$ cat src/rtl/uart_rx_param.sv
// uart_rx_param: parametrised UART receiver with parity, framing and overrun flags.
// Define UART_RX_MAJORITY_EN to take each bit as a 2-of-3 vote around the bit centre.
module uart_rx_param #(
   parameter int CLK_DIV   = 16,
   parameter int DATA_BITS = 8,
   parameter int STOP_BITS = 1
) (
   input  logic                 clk,
   input  logic                 reset,
   input  logic                 RxD,
   input  logic                 rdrf_clr,
   input  logic [1:0]           parity,
   output logic [DATA_BITS-1:0] rx_data,
   output logic                 rdrf,
   output logic                 FE,
   output logic                 PE,
   output logic                 OE
);
   localparam int CW = $clog2(CLK_DIV);
   localparam logic [CW-1:0] LAST = CW'(CLK_DIV - 1);
   localparam logic [CW-1:0] MID = CW'(CLK_DIV / 2 - 1);
   typedef enum logic [2:0] {IDLE, START, DATA, PAR, STOP, BREAK} state_t;
   state_t state;
   logic rxd_m, rxd_s, smp, tick, sidx, pe_p, fe_p;
   logic [CW-1:0] cnt;
   logic [3:0] bidx;
   logic [1:0] pmode;
   logic [DATA_BITS-1:0] sh;
`ifdef UART_RX_MAJORITY_EN
   logic rxd_p;
   always_ff @(posedge clk or posedge reset)
      if (reset) rxd_p <= 1'b1;
      else rxd_p <= rxd_s;
   // rxd_m already holds what rxd_s shows one clk later, so the vote adds no latency
   assign smp = (rxd_p & rxd_s) | (rxd_p & rxd_m) | (rxd_s & rxd_m);
`else
   assign smp = rxd_s;
`endif
   assign tick = cnt == LAST;
   always_ff @(posedge clk or posedge reset) begin
      if (reset) begin
         state   <= IDLE;
         rxd_m   <= 1'b1;
         rxd_s   <= 1'b1;
         cnt     <= '0;
         bidx    <= '0;
         sidx    <= 1'b0;
         pe_p    <= 1'b0;
         fe_p    <= 1'b0;
         pmode   <= '0;
         sh      <= '0;
         rx_data <= '0;
         rdrf    <= 1'b0;
         FE      <= 1'b0;
         PE      <= 1'b0;
         OE      <= 1'b0;
      end else begin
         rxd_m <= RxD;
         rxd_s <= rxd_m;
         cnt   <= tick ? '0 : cnt + CW'(1);
         if (rdrf_clr) rdrf <= 1'b0;
         case (state)
            IDLE: begin
               cnt   <= '0;
               bidx  <= '0;
               sidx  <= 1'b0;
               pe_p  <= 1'b0;
               fe_p  <= 1'b0;
               pmode <= parity;
               if (!rxd_s) state <= START;
            end
            START: if (cnt == MID) begin
               cnt   <= '0;
               state <= smp ? IDLE : DATA;
            end
            DATA: if (tick) begin
               sh   <= {smp, sh[DATA_BITS-1:1]};
               bidx <= bidx + 4'd1;
               if (bidx == 4'(DATA_BITS - 1))
                  state <= (pmode == 2'b01 || pmode == 2'b10) ? PAR : STOP;
            end
            PAR: if (tick) begin
               pe_p  <= smp ^ (^sh) ^ pmode[1];
               state <= STOP;
            end
            STOP: if (tick) begin
               if (sidx == 1'(STOP_BITS - 1)) begin
                  rx_data <= sh;
                  rdrf    <= 1'b1;
                  FE      <= fe_p | ~smp;
                  PE      <= pe_p;
                  OE      <= rdrf & ~rdrf_clr;
                  state   <= (fe_p | ~smp) ? BREAK : IDLE;
               end else begin
                  fe_p <= fe_p | ~smp;
                  sidx <= 1'b1;
               end
            end
            BREAK: if (rxd_s) state <= IDLE;
            default: state <= IDLE;
         endcase
      end
   end
endmodule

$ cat config.mk
export PLATFORM = ihp-sg13g2
export DESIGN_NAME = uart_rx_param
export DESIGN_NICKNAME = d
export VERILOG_FILES = /design/src/rtl/uart_rx_param.sv
export SDC_FILE = /design/constraint.sdc
export NUM_CORES = 1
export LEC_CHECK = 0
export BUFFER_PORTS_ARGS = -buffer_cell sg13g2_buf_2
export CAP_MARGIN = 20
export CORE_MARGIN = 17
export CORE_UTILIZATION = 52
export CTS_CLUSTER_SIZE = 7
export DETAILED_ROUTE_END_ITERATION = 8
export GPL_TIMING_DRIVEN = 0
export PLACE_DENSITY = 0.8
export SETUP_SLACK_MARGIN = 0.1
export SYNTH_ARGS = -nofsm -noshare
export SYNTH_HDL_FRONTEND = slang
export SYNTH_SLANG_ARGS = --single-unit
export TNS_END_PERCENT = 50
$ cat constraint.sdc
create_clock -name clk -period 1 [get_ports clk]
set_input_delay 0.15 -clock clk [delete_from_list [all_inputs] [get_ports clk]]
set_output_delay 0.15 -clock clk [all_outputs]
set_load 0.02 [all_outputs]
After elaboration in Yosys (flattened, before gate mapping):

Index checks and enable logic that the tools add are counted.

* register bits: 38
* output and inout bits: 12
* word-level logic and storage cells: 85

* add/sub/neg operators: 2
* equality and inequality tests: 19
* multiplexer cells: 29
* bitwise logic cells: 7
* reduce and logical (&&, ||, !) cells: 13

Operator list (number)
* 3-bit two-way mux: 10
* 2-bit != test (second input constant): 9
* 3-bit one-hot mux with 6 select lines: 1
* 4-bit one-hot mux with 2 select lines: 2
* 4-bit two-way mux: 3
* 1-bit two-way mux: 9
* 4-bit by 1-bit adder with 4-bit output (second input constant): 2
* 4-bit by 3-bit == test with 1-bit output (second input constant): 2
* 2-bit AND reduction: 4
* 8-bit AND reduction: 1
* 8-bit parity: 1
* 3-bit by 2-bit == test with 1-bit output (second input constant): 2
* 3-bit == test (second input constant): 2
* 1-bit one-hot mux with 2 select lines: 3
* 3-bit AND reduction: 2
* 2-bit nonzero test: 3
* 4-bit == test (second input constant): 1
* 3-bit by 1-bit == test with 1-bit output (second input constant): 1
* 3-bit zero test: 1
* 1-bit NOT: 3
* 2-bit by 1-bit == test with 1-bit output (second input constant): 1
* 2-bit == test (second input constant): 1
* 2-bit two-way mux: 1
* 1-bit bitwise XOR: 2
* 3 further kinds: 3

Longest topological paths before layout:

Gate-level depths: netlist of the first run.

* depth after elaboration: 6
* mapped depth: 7
* depth with buffers taken out: 5

Worst setup path after synthesis of the first run:

No wires, ideal clock.

* path type: flip-flop to flip-flop
* start point: register cnt[3]
* end point: register PE
* setup time: 0.119 ns
* arrival: 0.916 ns
* setup slack: -0.035 ns
* stages on the path, launching flop included: 7
* period minus slack after synthesis: 1.035 ns
* cells stage by stage: dfrbpq_1 and4_1 buf_8 nand4_1 buf_4 buf_16 mux2_1

* cells in the longest elaborated chain, start to end: 2

Ends and longest elaborated chain
* from (decl): RTL line 25 `logic [CW-1:0] cnt;`
* from (signal assigned): RTL line 60 `cnt <= tick ? '0 : cnt + CW'(1);`
* 4-bit == test: RTL line 39 `assign tick = cnt == LAST;`
* 3-bit AND reduction (no line)
* to (signal assigned): RTL line 91 `PE <= pe_p;`
* to (decl): RTL line 16 `output logic PE,`

No other way between the ends.
A chain may end at the register's enable or synchronous reset.

Worst setup path in the final report of the first run:

* start point: register cnt[2]
* end point: register rx_data[1]

* cells in the longest elaborated chain, start to end: 2

Ends and longest elaborated chain
* 4-bit == test: RTL line 39
* 3-bit AND reduction (no line)
* to (signal assigned): RTL line 88 `rx_data <= sh;`
* to (decl): RTL line 13 `output logic [DATA_BITS-1:0] rx_data,`

No other way between the ends.

==> results.json, run 1 <==
{
  "final_min_period_over_clock_period_pct": 108,
  "clkLatencyLatePin_ns": 0.23,
  "tritoncts.num_buffers": 9,
  "fin_skew_ns": 0.00912,
  "synthToLayoutAreaGrowth_pct": 20.8,
  "dr.pass1.iters": 4,
  "fp.coreArea_sq_mm": 0.00591,
  "synth-warning-count": 1,
  "rsz_0062_raised_after_global_routing": "true",
  "proportion_of_layout_cells_with_a_drive_suffix_above_1_pct": 26.6,
  "die_area_sq_mm": 0.0127,
  "final.fill_count": 270,
  "viasPerCell": 5.93,
  "synthesis.area_per_instance_sq_um": 20.6,
  "io_pins": 18,
  "route.vias.total": 1292,
  "cts.root.buffer_cell": "buf_4",
  "peak_fanout_along_the_critical_path": 4,
  "cts-htree-levels": 3,
  "fmaxAchievable_mhz": 923,
  "synth_top_flop_cell": "dfrbpq_1",
  "crit_arrival_ns": 1.19,
  "dpl.hpwl_um": 3450,
  "route.final.wire_length_um": 5230,
  "cellLeakagePower_uw": 0.153,
  "cp-start-kind": "flop",
  "final.setup.worst_slack_ns": -0.0839,
  "overflow": 0,
  "synth_compound_gate_area_share_pct": 7.24,
  "setup.worst_path.class": "reg -> reg",
  "whs_ns": 0.0392,
  "final.min_clock_period_ns": 1.08,
  "largest_family_of_logic_cells_by_synthesized_area": "simple AND/OR/NAND/NOR gates",
  "tapcell.inserted": 0,
  "initial_utilization_pct": 54.7,
  "io_buffer_count": 17,
  "grt_start_max_net_pins": 9,
  "cts.clk_slew.worst_paths_ns": 0.04,
  "grt_usage_pct": 6.02,
  "post_synth_instance_area_sq_mm": 0.00323,
  "busiest_layer": "Metal2",
  "critPathCaptureType": "flop",
  "antenna_cells_inserted": 0,
  "timing_worst_slew_pin_value_ns": 0.244,
  "power_per_cell_area_mw_per_mm2": 919,
  "post_synth_xor_area_fraction_pct": 6.29,
  "vias_in_the_first_global_route": 1310,
  "cts-root-to-sink-buffers": 2,
  "setup_total_negative_slack_ns": -1.04,
  "drv_fanout": 0,
  "drc": 0,
  "max_cap_viol_count": 0,
  "synth_simple_gate_area_share_pct": 13.5,
  "worst_hold_path_type": "in -> reg",
  "total_clock_sinks": 38,
  "setup_violations": 22,
  "detail_route_antenna_nets": 0,
  "globalRoutemetal3Util_pct": 8.92,
  "post_drt_wl_per_cell_um": 24.0,
  "max_slew_margin_pct": 90.3,
  "fin_nets": 220,
  "netlist_instances": 157,
  "gp_congestion": 0.474,
  "violated_checks": "setup timing",
  "power.total_uw": 3590,
  "drt_iter0_markers": 119,
  "groute.layer.metal2.usage_pct": 16.0,
  "fp-row-count": 20,
  "grt.metal4_usage_pct": 0,
  "post_synth_mux_area_share_pct": 10.7,
  "grt_first_pass_wirelength_um": 8340,
  "synth_cell_type_count": 28,
  "worstPathRequired_ns": 1.11,
  "place_ws_ns": -0.266,
  "initial_antenna_violation_count": 0,
  "postCtsHoldBufs": 0,
  "irDropWorstVdd_uv": 9610,
  "slew_viol_final": 0,
  "ys_seq_area_share_pct": 57.6,
  "postSynthRegisterBits": 38,
  "hold_viol": 0,
  "cts_tree": "built",
  "outcome": "finished, violations left",
  "die_w_um": 113,
  "dieHeight_um": 113,
  "postSynthNetCount": 163
}
synthesized netlist by cell type (2+ instances only):
cell type,n,area [sq um]
nand4_1,5,54.4
or2_1,2,18.1
buf_1,4,29.0
nor2_1,11,79.8
inv_1,6,32.7
and4_1,2,29.0
nor3_1,3,27.2
nand3_1,4,36.3
dfrbpq_1,38,1860
or3_1,2,25.4
xnor2_1,11,160
nand2b_1,5,45.4
nor2b_1,2,18.1
a21oi_1,7,63.5
nand2_1,7,50.8
mux2_1,19,345
o21ai_1,16,145
xor2_1,3,43.5
routing by layer:
| metal | share of wire, % | up-vias | wire length [um] |
|---|---|---|---|
| Metal1 | - | 698 | - |
| Metal2 | 58 | 566 | 3020 |
| Metal3 | 40 | 28 | 2100 |
| Metal4 | 2.0 | 0 | 107 |
| Metal5 | 0 | - | 0 |
sequential cells by signal, indices dropped and copies added (netlist names), 2 cells and up:
name and flops:
cnt 4, rx_data 8, state 3, bidx 4, sh 8, pmode 2
worst paths after layout:
check	start	endpoint	slack, ns	cells after the start
worst min register to register	rxd_m	rxd_s	0.20	0
worst max register to register	cnt[2]	rx_data[1]	-0.08	7
max in group asynchronous	reset	rx_data[0]	0.16	5
min in group asynchronous	reset	state[1]	0.31	3
worst min-delay path	RxD	rxd_m	0.04	2
worst max-delay path	cnt[2]	rx_data[1]	-0.08	7
worst max-delay path: stages, from the launching register on:
cell      delay, ns
dfrbpq_2       0.19
and4_1         0.17
buf_8          0.08
nand4_1        0.11
buf_4          0.12
buf_16         0.07
buf_1          0.07
mux2_1         0.13
cells in the final DEF (no fill, tap or decap), types with 6 or more instances in the layout:
cell	n
dfrbpq_2	7
xnor2_1	11
dfrbpq_1	31
inv_1	7
o21ai_1	16
nand2_1	6
buf_1	24
mux2_1	19
buf_2	27
nor2_1	10
buf_4	11
final cells by class:
class	count	area (sq um)	share of cell area (%)
inverter	6	34.5	0.882
sequential	38	1870	48.0
timing repair buffer	46	459	11.8
clock buffer	13	160	4.09
buffer	8	122	3.11
clock inverter	2	10.9	0.279
multi-input combinational	105	1250	31.9
timing repair:
item,CTS,global route
endpoints found under the setup margin,34,36
setup buffers,13,5
pin swaps,6,8
resized for setup,15,13
metrics by stage:
| step | cell area, sq um | std cells | utilization (%) |
|---|---|---|---|
| floorplan | 3240 | 157 | - |
| global placement | 3400 | 174 | 57.4 |
| detailed placement | 3480 | 185 | 58.8 |
| CTS | 3810 | 213 | 64.4 |
| global route | 3910 | 218 | 66.0 |
| finish | 3910 | 218 | 66.0 |
where the power goes:
| group | total [uW] | switching, uW | internal (uW) |
|---|---|---|---|
| Combinational | 567 | 306 | 260 |
| Sequential | 2290 | 70.6 | 2220 |
| Clock | 735 | 355 | 380 |
| Total | 3590 | 731 | 2860 |
logic make-up (layout without fill, tap and decap cells):
logic type / count (synthesis) / count (layout)
AO/OA/AOI/OAI: 25 / 25
XOR/XNOR: 14 / 14
buffers and inverters: 14 / 75
multiplexers: 19 / 19
flip-flops: 38 / 38
AND/OR/NAND/NOR: 47 / 47
No activity file was read; power rests on OpenSTA's default activity.
==> run 2, diff against run 1 <==
--- a/config.mk
+++ b/config.mk
@@ -8,11 +8,11 @@
 export BUFFER_PORTS_ARGS = -buffer_cell sg13g2_buf_2
 export CAP_MARGIN = 20
 export CORE_MARGIN = 17
-export CORE_UTILIZATION = 52
+export CORE_UTILIZATION = 58
 export CTS_CLUSTER_SIZE = 7
 export DETAILED_ROUTE_END_ITERATION = 8
 export GPL_TIMING_DRIVEN = 0
-export PLACE_DENSITY = 0.8
+export PLACE_DENSITY = 0.84
 export SETUP_SLACK_MARGIN = 0.1
 export SYNTH_ARGS = -nofsm -noshare
 export SYNTH_HDL_FRONTEND = slang
==> constraint.sdc (replaced) <==
create_clock -name clk -period 1.23 [get_ports clk]
set_input_delay 0.1845 -clock clk [delete_from_list [all_inputs] [get_ports clk]]
set_output_delay 0.1845 -clock clk [all_outputs]
set_load 0.02 [all_outputs]
==> run 2 against run 1 <==
  * The run now ends clean
  * Global-route usage about the same
  * Via count down 1.9%
  * Sequential share of layout area up 2.5 points
  * Final area down 5.1%
  * Non-clock buffer count down 9
  * Total power down 21%
  * Sequential power down 19%
  * Cell count down 6.0%
==> results.json, run 2 (same netlist as run 1, synthesis figures left out) <==
{
  "clkLatencyLatePin_ns": 0.22,
  "final_common_cell": "dfrbpq_1",
  "final.fill_count": 230,
  "post_drt_wl_per_cell_um": 23.4,
  "tapcell.inserted": 0,
  "fp.coreArea_sq_mm": 0.00531,
  "proportion_of_layout_cells_with_a_drive_suffix_above_1_pct": 20.5,
  "gp_congestion": 0.465,
  "dpl.hpwl_um": 3490,
  "critical_path.max_stage_delay_ns": 0.19,
  "layout.area.seq_sq_mm": 0.00187,
  "fmaxAchievable_mhz": 913,
  "fp-row-count": 19,
  "initial_utilization_pct": 60.9,
  "slew_viol_final": 0,
  "synthToLayoutAreaGrowth_pct": 14.6,
  "cts_tree": "built",
  "setup_violations": 0,
  "worstReg2RegEnd": "sh[0]",
  "viasPerCell": 6.19,
  "multi_input_area_sq_mm": 0.00122,
  "worstPathCellList": "and4_1 -> buf_8 -> buf_1 -> nand3_1 -> buf_2 -> buf_2 -> mux2_1",
  "most_frequent_cell_on_critical_path": "buf_2",
  "route.vias.total": 1268,
  "critPathCaptureType": "flop",
  "detail_route_antenna_nets": 0,
  "overflow": 0,
  "final_min_period_over_clock_period_pct": 89.0,
  "cts.clk_slew.worst_paths_ns": 0.04,
  "setup_total_negative_slack_ns": 0,
  "rsz_0062_raised_after_global_routing": "false",
  "max_slew_margin_pct": 90.2,
  "crit_start": "cnt[2]",
  "final.min_clock_period_ns": 1.09,
  "worst_hold_path_type": "in -> reg",
  "postCtsHoldBufs": 0,
  "final.setup.worst_slack_ns": 0.135,
  "outcome": "completed",
  "max_cap_viol_count": 0,
  "whs_path_depth": 2,
  "dr.pass1.iters": 4,
  "hold_path_end": "rxd_m",
  "worstPathRequired_ns": 1.33,
  "drc": 0,
  "cellLeakagePower_uw": 0.126,
  "vias_in_the_first_global_route": 1294,
  "irDropWorstVdd_uv": 4020,
  "whs_ns": 0.0745,
  "antenna_cells_inserted": 0,
  "fin_nets": 211,
  "fin_skew_ns": 0.00406,
  "drv_fanout": 0,
  "total_clock_sinks": 38,
  "grt_usage_pct": 5.99,
  "route.final.wire_length_um": 4800,
  "tritoncts.num_buffers": 9,
  "cp-start-kind": "flop",
  "largestRegisters": "rx_data x8, sh x8",
  "drt_iter0_markers": 104,
  "holdCritStartpoint": "RxD",
  "io_buffer_count": 17,
  "crit_arrival_ns": 1.19,
  "peak_fanout_along_the_critical_path": 8,
  "dieHeight_um": 109,
  "layout.cells.most_common_list": "dfrbpq_1 (33), buf_2 (22), buf_1 (19), mux2_1 (19), o21ai_1 (16)",
  "grt_start_max_net_pins": 9,
  "reg2regPathDepth": 7,
  "die_area_sq_mm": 0.0118,
  "initial_antenna_violation_count": 0,
  "internal_reg_to_reg_setup_slack_ns": 0.14,
  "hold_viol": 0,
  "grt_first_pass_wirelength_um": 7930,
  "die_w_um": 109,
  "cts-htree-levels": 3,
  "timing_worst_slew_pin_value_ns": 0.245,
  "cts-root-to-sink-buffers": 2,
  "cts.root.buffer_cell": "buf_4",
  "critical_path.reg2reg.startpoint": "cnt[2]",
  "io_pins": 18,
  "setup.worst_path.class": "reg -> reg",
  "place_ws_ns": -0.107,
  "crit_slowest_cell": "dfrbpq_2",
  "power_per_cell_area_mw_per_mm2": 761
}
[run 2: area by class of cell]
class                      count  area share [%]
clock inverter                 2           0.294
inverter                       6           0.881
sequential                    38            50.5
timing repair buffer          37            8.71
clock buffer                   9            3.52
multi-input combinational    105            32.8
buffer                         8            3.28
[run 2: worst max-delay path by stage]
stage,endpoint,slack (ns)
finish,sh[0],0.14
global route,sh[2],0.1
CTS,rx_data[2],0.11
detailed placement,rx_data[2],-0.11
global placement,bidx[3],-0.09
floorplan,FE,0.18
[run 2: layer usage]
| layer | routed length (um) | vias up | GRT usage, % |
|---|---|---|---|
| Metal2 | 2680 | 584 | 16.2 |
| Metal4 | 61 | 0 | 0 |
| Metal1 | - | 668 | - |
| Metal5 | 0 | - | 0 |
| Metal3 | 2050 | 16 | 8.74 |
[run 2: repair_timing]
action / in CTS / in global routing
gates resized for setup: 8 / 4
gates cloned: 0 / 0
pin swaps: 2 / 3
setup buffers: 4 / 5
endpoints found under the setup margin: 15 / 15
[run 2: per-stage QoR]
step | util (%) | cell area (sq um) | std cells | power [uW]
after floorplan | - | 3230 | 157 | 2160
after global placement | 63.8 | 3390 | 174 | 2220
after detailed placement | 65.3 | 3470 | 185 | 2260
after CTS | 68.9 | 3660 | 200 | 2810
after global routing | 69.8 | 3710 | 205 | 2940
final | 69.8 | 3710 | 205 | 2820
[run 2: where the power goes]
group | total (uW) | internal [uW] | switching (uW)
Sequential | 1850 | 1800 | 50.9
Combinational | 426 | 188 | 238
Clock | 544 | 273 | 271
Total | 2820 | 2260 | 561
[run 2: critical path: cells and delay by family, from the launching register on]
kind / cells / cell delay [ns]
AND/OR/NAND/NOR: 2 / 0.25
multiplexers: 1 / 0.15
buffers and inverters: 4 / 0.38
flip-flops: 1 / 0.19
==> run 3, diff against run 2 <==
--- a/config.mk
+++ b/config.mk
@@ -5,6 +5,7 @@
 export SDC_FILE = /design/constraint.sdc
 export NUM_CORES = 1
 export LEC_CHECK = 0
+export ABC_AREA = 1
 export BUFFER_PORTS_ARGS = -buffer_cell sg13g2_buf_2
 export CAP_MARGIN = 20
 export CORE_MARGIN = 17
@@ -14,6 +15,7 @@
 export GPL_TIMING_DRIVEN = 0
 export PLACE_DENSITY = 0.84
 export SETUP_SLACK_MARGIN = 0.1
+export SLEW_MARGIN = 20
 export SYNTH_ARGS = -nofsm -noshare
 export SYNTH_HDL_FRONTEND = slang
 export SYNTH_SLANG_ARGS = --single-unit
==> run 3 against run 2 <==
  * Non-clock buffer count is 6 lower
  * Combinational power up 17%
  * Sequential share of layout area decreased by 0.22 points
  * Final area rose by 0.44%
  * Largest cell class unchanged
  * Critical path depth increased by 3
  * Global-route usage is 0.76 points higher
  * Total power up 5.9%
  * Register-to-register slack improved by 0.03 ns
==> results.json, run 3 <==
{
  "synth-warning-count": 1,
  "synth_cell_type_count": 23,
  "worstPathRequired_ns": 1.32,
  "outcome": "completed",
  "timing.critical_path.depth": 10,
  "timing_worst_slew_pin_value_ns": 0.217,
  "worstPathCellList": "nor2_1 -> inv_1 -> nor2_2 -> inv_1 -> nor2_2 -> buf_8 -> buf_8 -> buf_4 -> nand2_1 -> o21ai_1",
  "dr.pass1.iters": 4,
  "largestRegisters": "rx_data x8, sh x8",
  "final.setup.worst_slack_ns": 0.162,
  "detail_route_antenna_nets": 0,
  "proportion_of_layout_cells_with_a_drive_suffix_above_1_pct": 21.4,
  "cts-htree-levels": 3,
  "setup_violations": 0,
  "drt_iter0_markers": 102,
  "final.min_clock_period_ns": 1.07,
  "fin_nets": 244,
  "critical_path.max_stage_delay_ns": 0.22,
  "dr_wl_metal3_um": 2300,
  "synth_top_flop_cell": "dfrbpq_1",
  "antenna_cells_inserted": 0,
  "cpLargestDelayFamily": "buffers and inverters",
  "whs_ns": 0.0661,
  "peak_fanout_along_the_critical_path": 8,
  "drv_fanout": 0,
  "clkLatencyLatePin_ns": 0.23,
  "netlist_top_cells_count": "dfrbpq_1 (38), nand2_1 (36), inv_1 (25), o21ai_1 (25), nor2_1 (12)",
  "dieHeight_um": 109,
  "tapcell.inserted": 0,
  "die_w_um": 109,
  "synthTopCellsByArea": "dfrbpq_1 (58%), nand2_1 (8.1%), o21ai_1 (7.0%)",
  "grt_start_max_net_pins": 9,
  "reg2regPathDepth": 10,
  "total_clock_sinks": 38,
  "post_drt_wl_per_cell_um": 22.5,
  "cts.clk_slew.worst_paths_ns": 0.05,
  "crit_slowest_cell": "dfrbpq_2",
  "route.vias.total": 1392,
  "max_slew_margin_pct": 91.3,
  "cellLeakagePower_uw": 0.122,
  "synthesis.area_per_instance_sq_um": 16.9,
  "metal4_wirelength_um": 264,
  "irDropWorstVdd_uv": 4260,
  "fp-row-count": 19,
  "dpl.hpwl_um": 3830,
  "setup.worst_path.class": "reg -> reg",
  "fmaxAchievable_mhz": 937,
  "tritoncts.num_buffers": 9,
  "synth_top_cell_area_share_pct": 57.5,
  "postSynthRegisterBits": 38,
  "postSynthNetCount": 197,
  "place_area_sq_mm": 0.00347,
  "viasPerCell": 5.85,
  "die_area_sq_mm": 0.0118,
  "cts.root.buffer_cell": "buf_4",
  "final_common_cell": "nand2_1",
  "final.fill_count": 256,
  "cp-start-kind": "flop",
  "post-synth-top-area-cell": "dfrbpq_1",
  "power_per_cell_area_mw_per_mm2": 803,
  "final_min_period_over_clock_period_pct": 86.8,
  "postCtsHoldBufs": 0,
  "slew_viol_final": 0,
  "overflow": 0,
  "io_pins": 18,
  "fin_skew_ns": 0.00749,
  "ys_seq_area_share_pct": 57.5,
  "vias_in_the_first_global_route": 1491,
  "hold_viol": 0,
  "crit_arrival_ns": 1.16,
  "whs_path_depth": 2,
  "gp_congestion": 0.486,
  "fin_cells": 238,
  "grt_first_pass_wirelength_um": 8850,
  "path_buf_inv": 5,
  "critPathCaptureType": "flop",
  "layout.area.seq_sq_mm": 0.00187,
  "synthToLayoutAreaGrowth_pct": 15.1,
  "cts-root-to-sink-buffers": 2,
  "cts_tree": "built",
  "grt_usage_pct": 6.75,
  "wl_metal2_um": 2780,
  "initial_utilization_pct": 60.5,
  "rsz_0062_raised_after_global_routing": "true",
  "layout.cells.most_common_list": "nand2_1 (36), dfrbpq_1 (33), inv_1 (26), o21ai_1 (25), buf_2 (17)",
  "route.final.wire_length_um": 5350,
  "number_of_placed_instances_taps_included": 219,
  "yosys.cell_count.top_type": "dfrbpq_1",
  "post_synth_instance_area_sq_mm": 0.00324,
  "worst_hold_path_type": "in -> reg",
  "final_design_area_no_fill_sq_mm": 0.00372,
  "netlist_instances": 191,
  "initial_antenna_violation_count": 0,
  "multi_input_area_sq_mm": 0.00118,
  "place_ws_ns": -0.0710,
  "drc": 0,
  "max_cap_viol_count": 0,
  "io_buffer_count": 17,
  "fp.coreArea_sq_mm": 0.00534
}
-- run 3: final cells by class --
class	instances	area share (%)
clock buffer	9	3.51
sequential	38	50.2
timing repair buffer	36	8.87
clock inverter	2	0.292
multi-input combinational	124	31.7
inverter	26	4.00
buffer	3	1.41
-- run 3: kinds of logic after synthesis --
kind of cell / share of synthesized area [%]
mux: 2.24
compound gates: 10.3
buf+inv: 6.17
xor+xnor: 4.04
simple gates: 19.7
flops: 57.5
-- run 3: worst reg2reg max path: cells and delay by family (launching register included) --
family	cells	stage delay, ns
buffers and inverters	5	0.40
AO/OA/AOI/OAI	1	0.04
AND/OR/NAND/NOR	4	0.27
flip-flops	1	0.22
-- run 3: worst paths after layout --
| kind | to | from | slack, ns |
|---|---|---|---|
| max in group asynchronous | sh[6] | reset | 0.51 |
| min in group asynchronous | sh[0] | reset | 0.43 |
| min | rxd_m | RxD | 0.07 |
| min reg2reg | rxd_s | rxd_m | 0.20 |
| max | sh[1] | state[0] | 0.16 |
| max reg2reg | sh[1] | state[0] | 0.16 |
-- run 3: stage by stage --
stage,setup TNS (ns),utilization [%],total power (uW)
global route,0,69.7,3140
floorplan,0,-,2320
detailed placement,-0.258,64.9,2430
finish,0,69.7,2990
CTS,0,68.3,2970
global placement,-3.96,63.4,2410
-- run 3: metal layers --
metal   share of wire (%)  vias up  track usage, %
Metal5                  0        -               0
Metal3                 43       38            10.6
Metal1                  -      737               -
Metal2                 52      617            17.0
Metal4                4.9        0           0.244
-- run 3: repair_timing --
| item | 4_1_cts | 5_1_grt |
|---|---|---|
| setup buffers | 3 | 5 |
| endpoints found under the setup margin | 16 | 22 |
| pin swaps | 2 | 4 |
| gates resized for setup | 6 | 10 |
-- run 3: power breakdown --
| group | internal, uW | switching [uW] |
|---|---|---|
| logic | 208 | 292 |
| registers | 1850 | 90.2 |
| clock network | 273 | 275 |
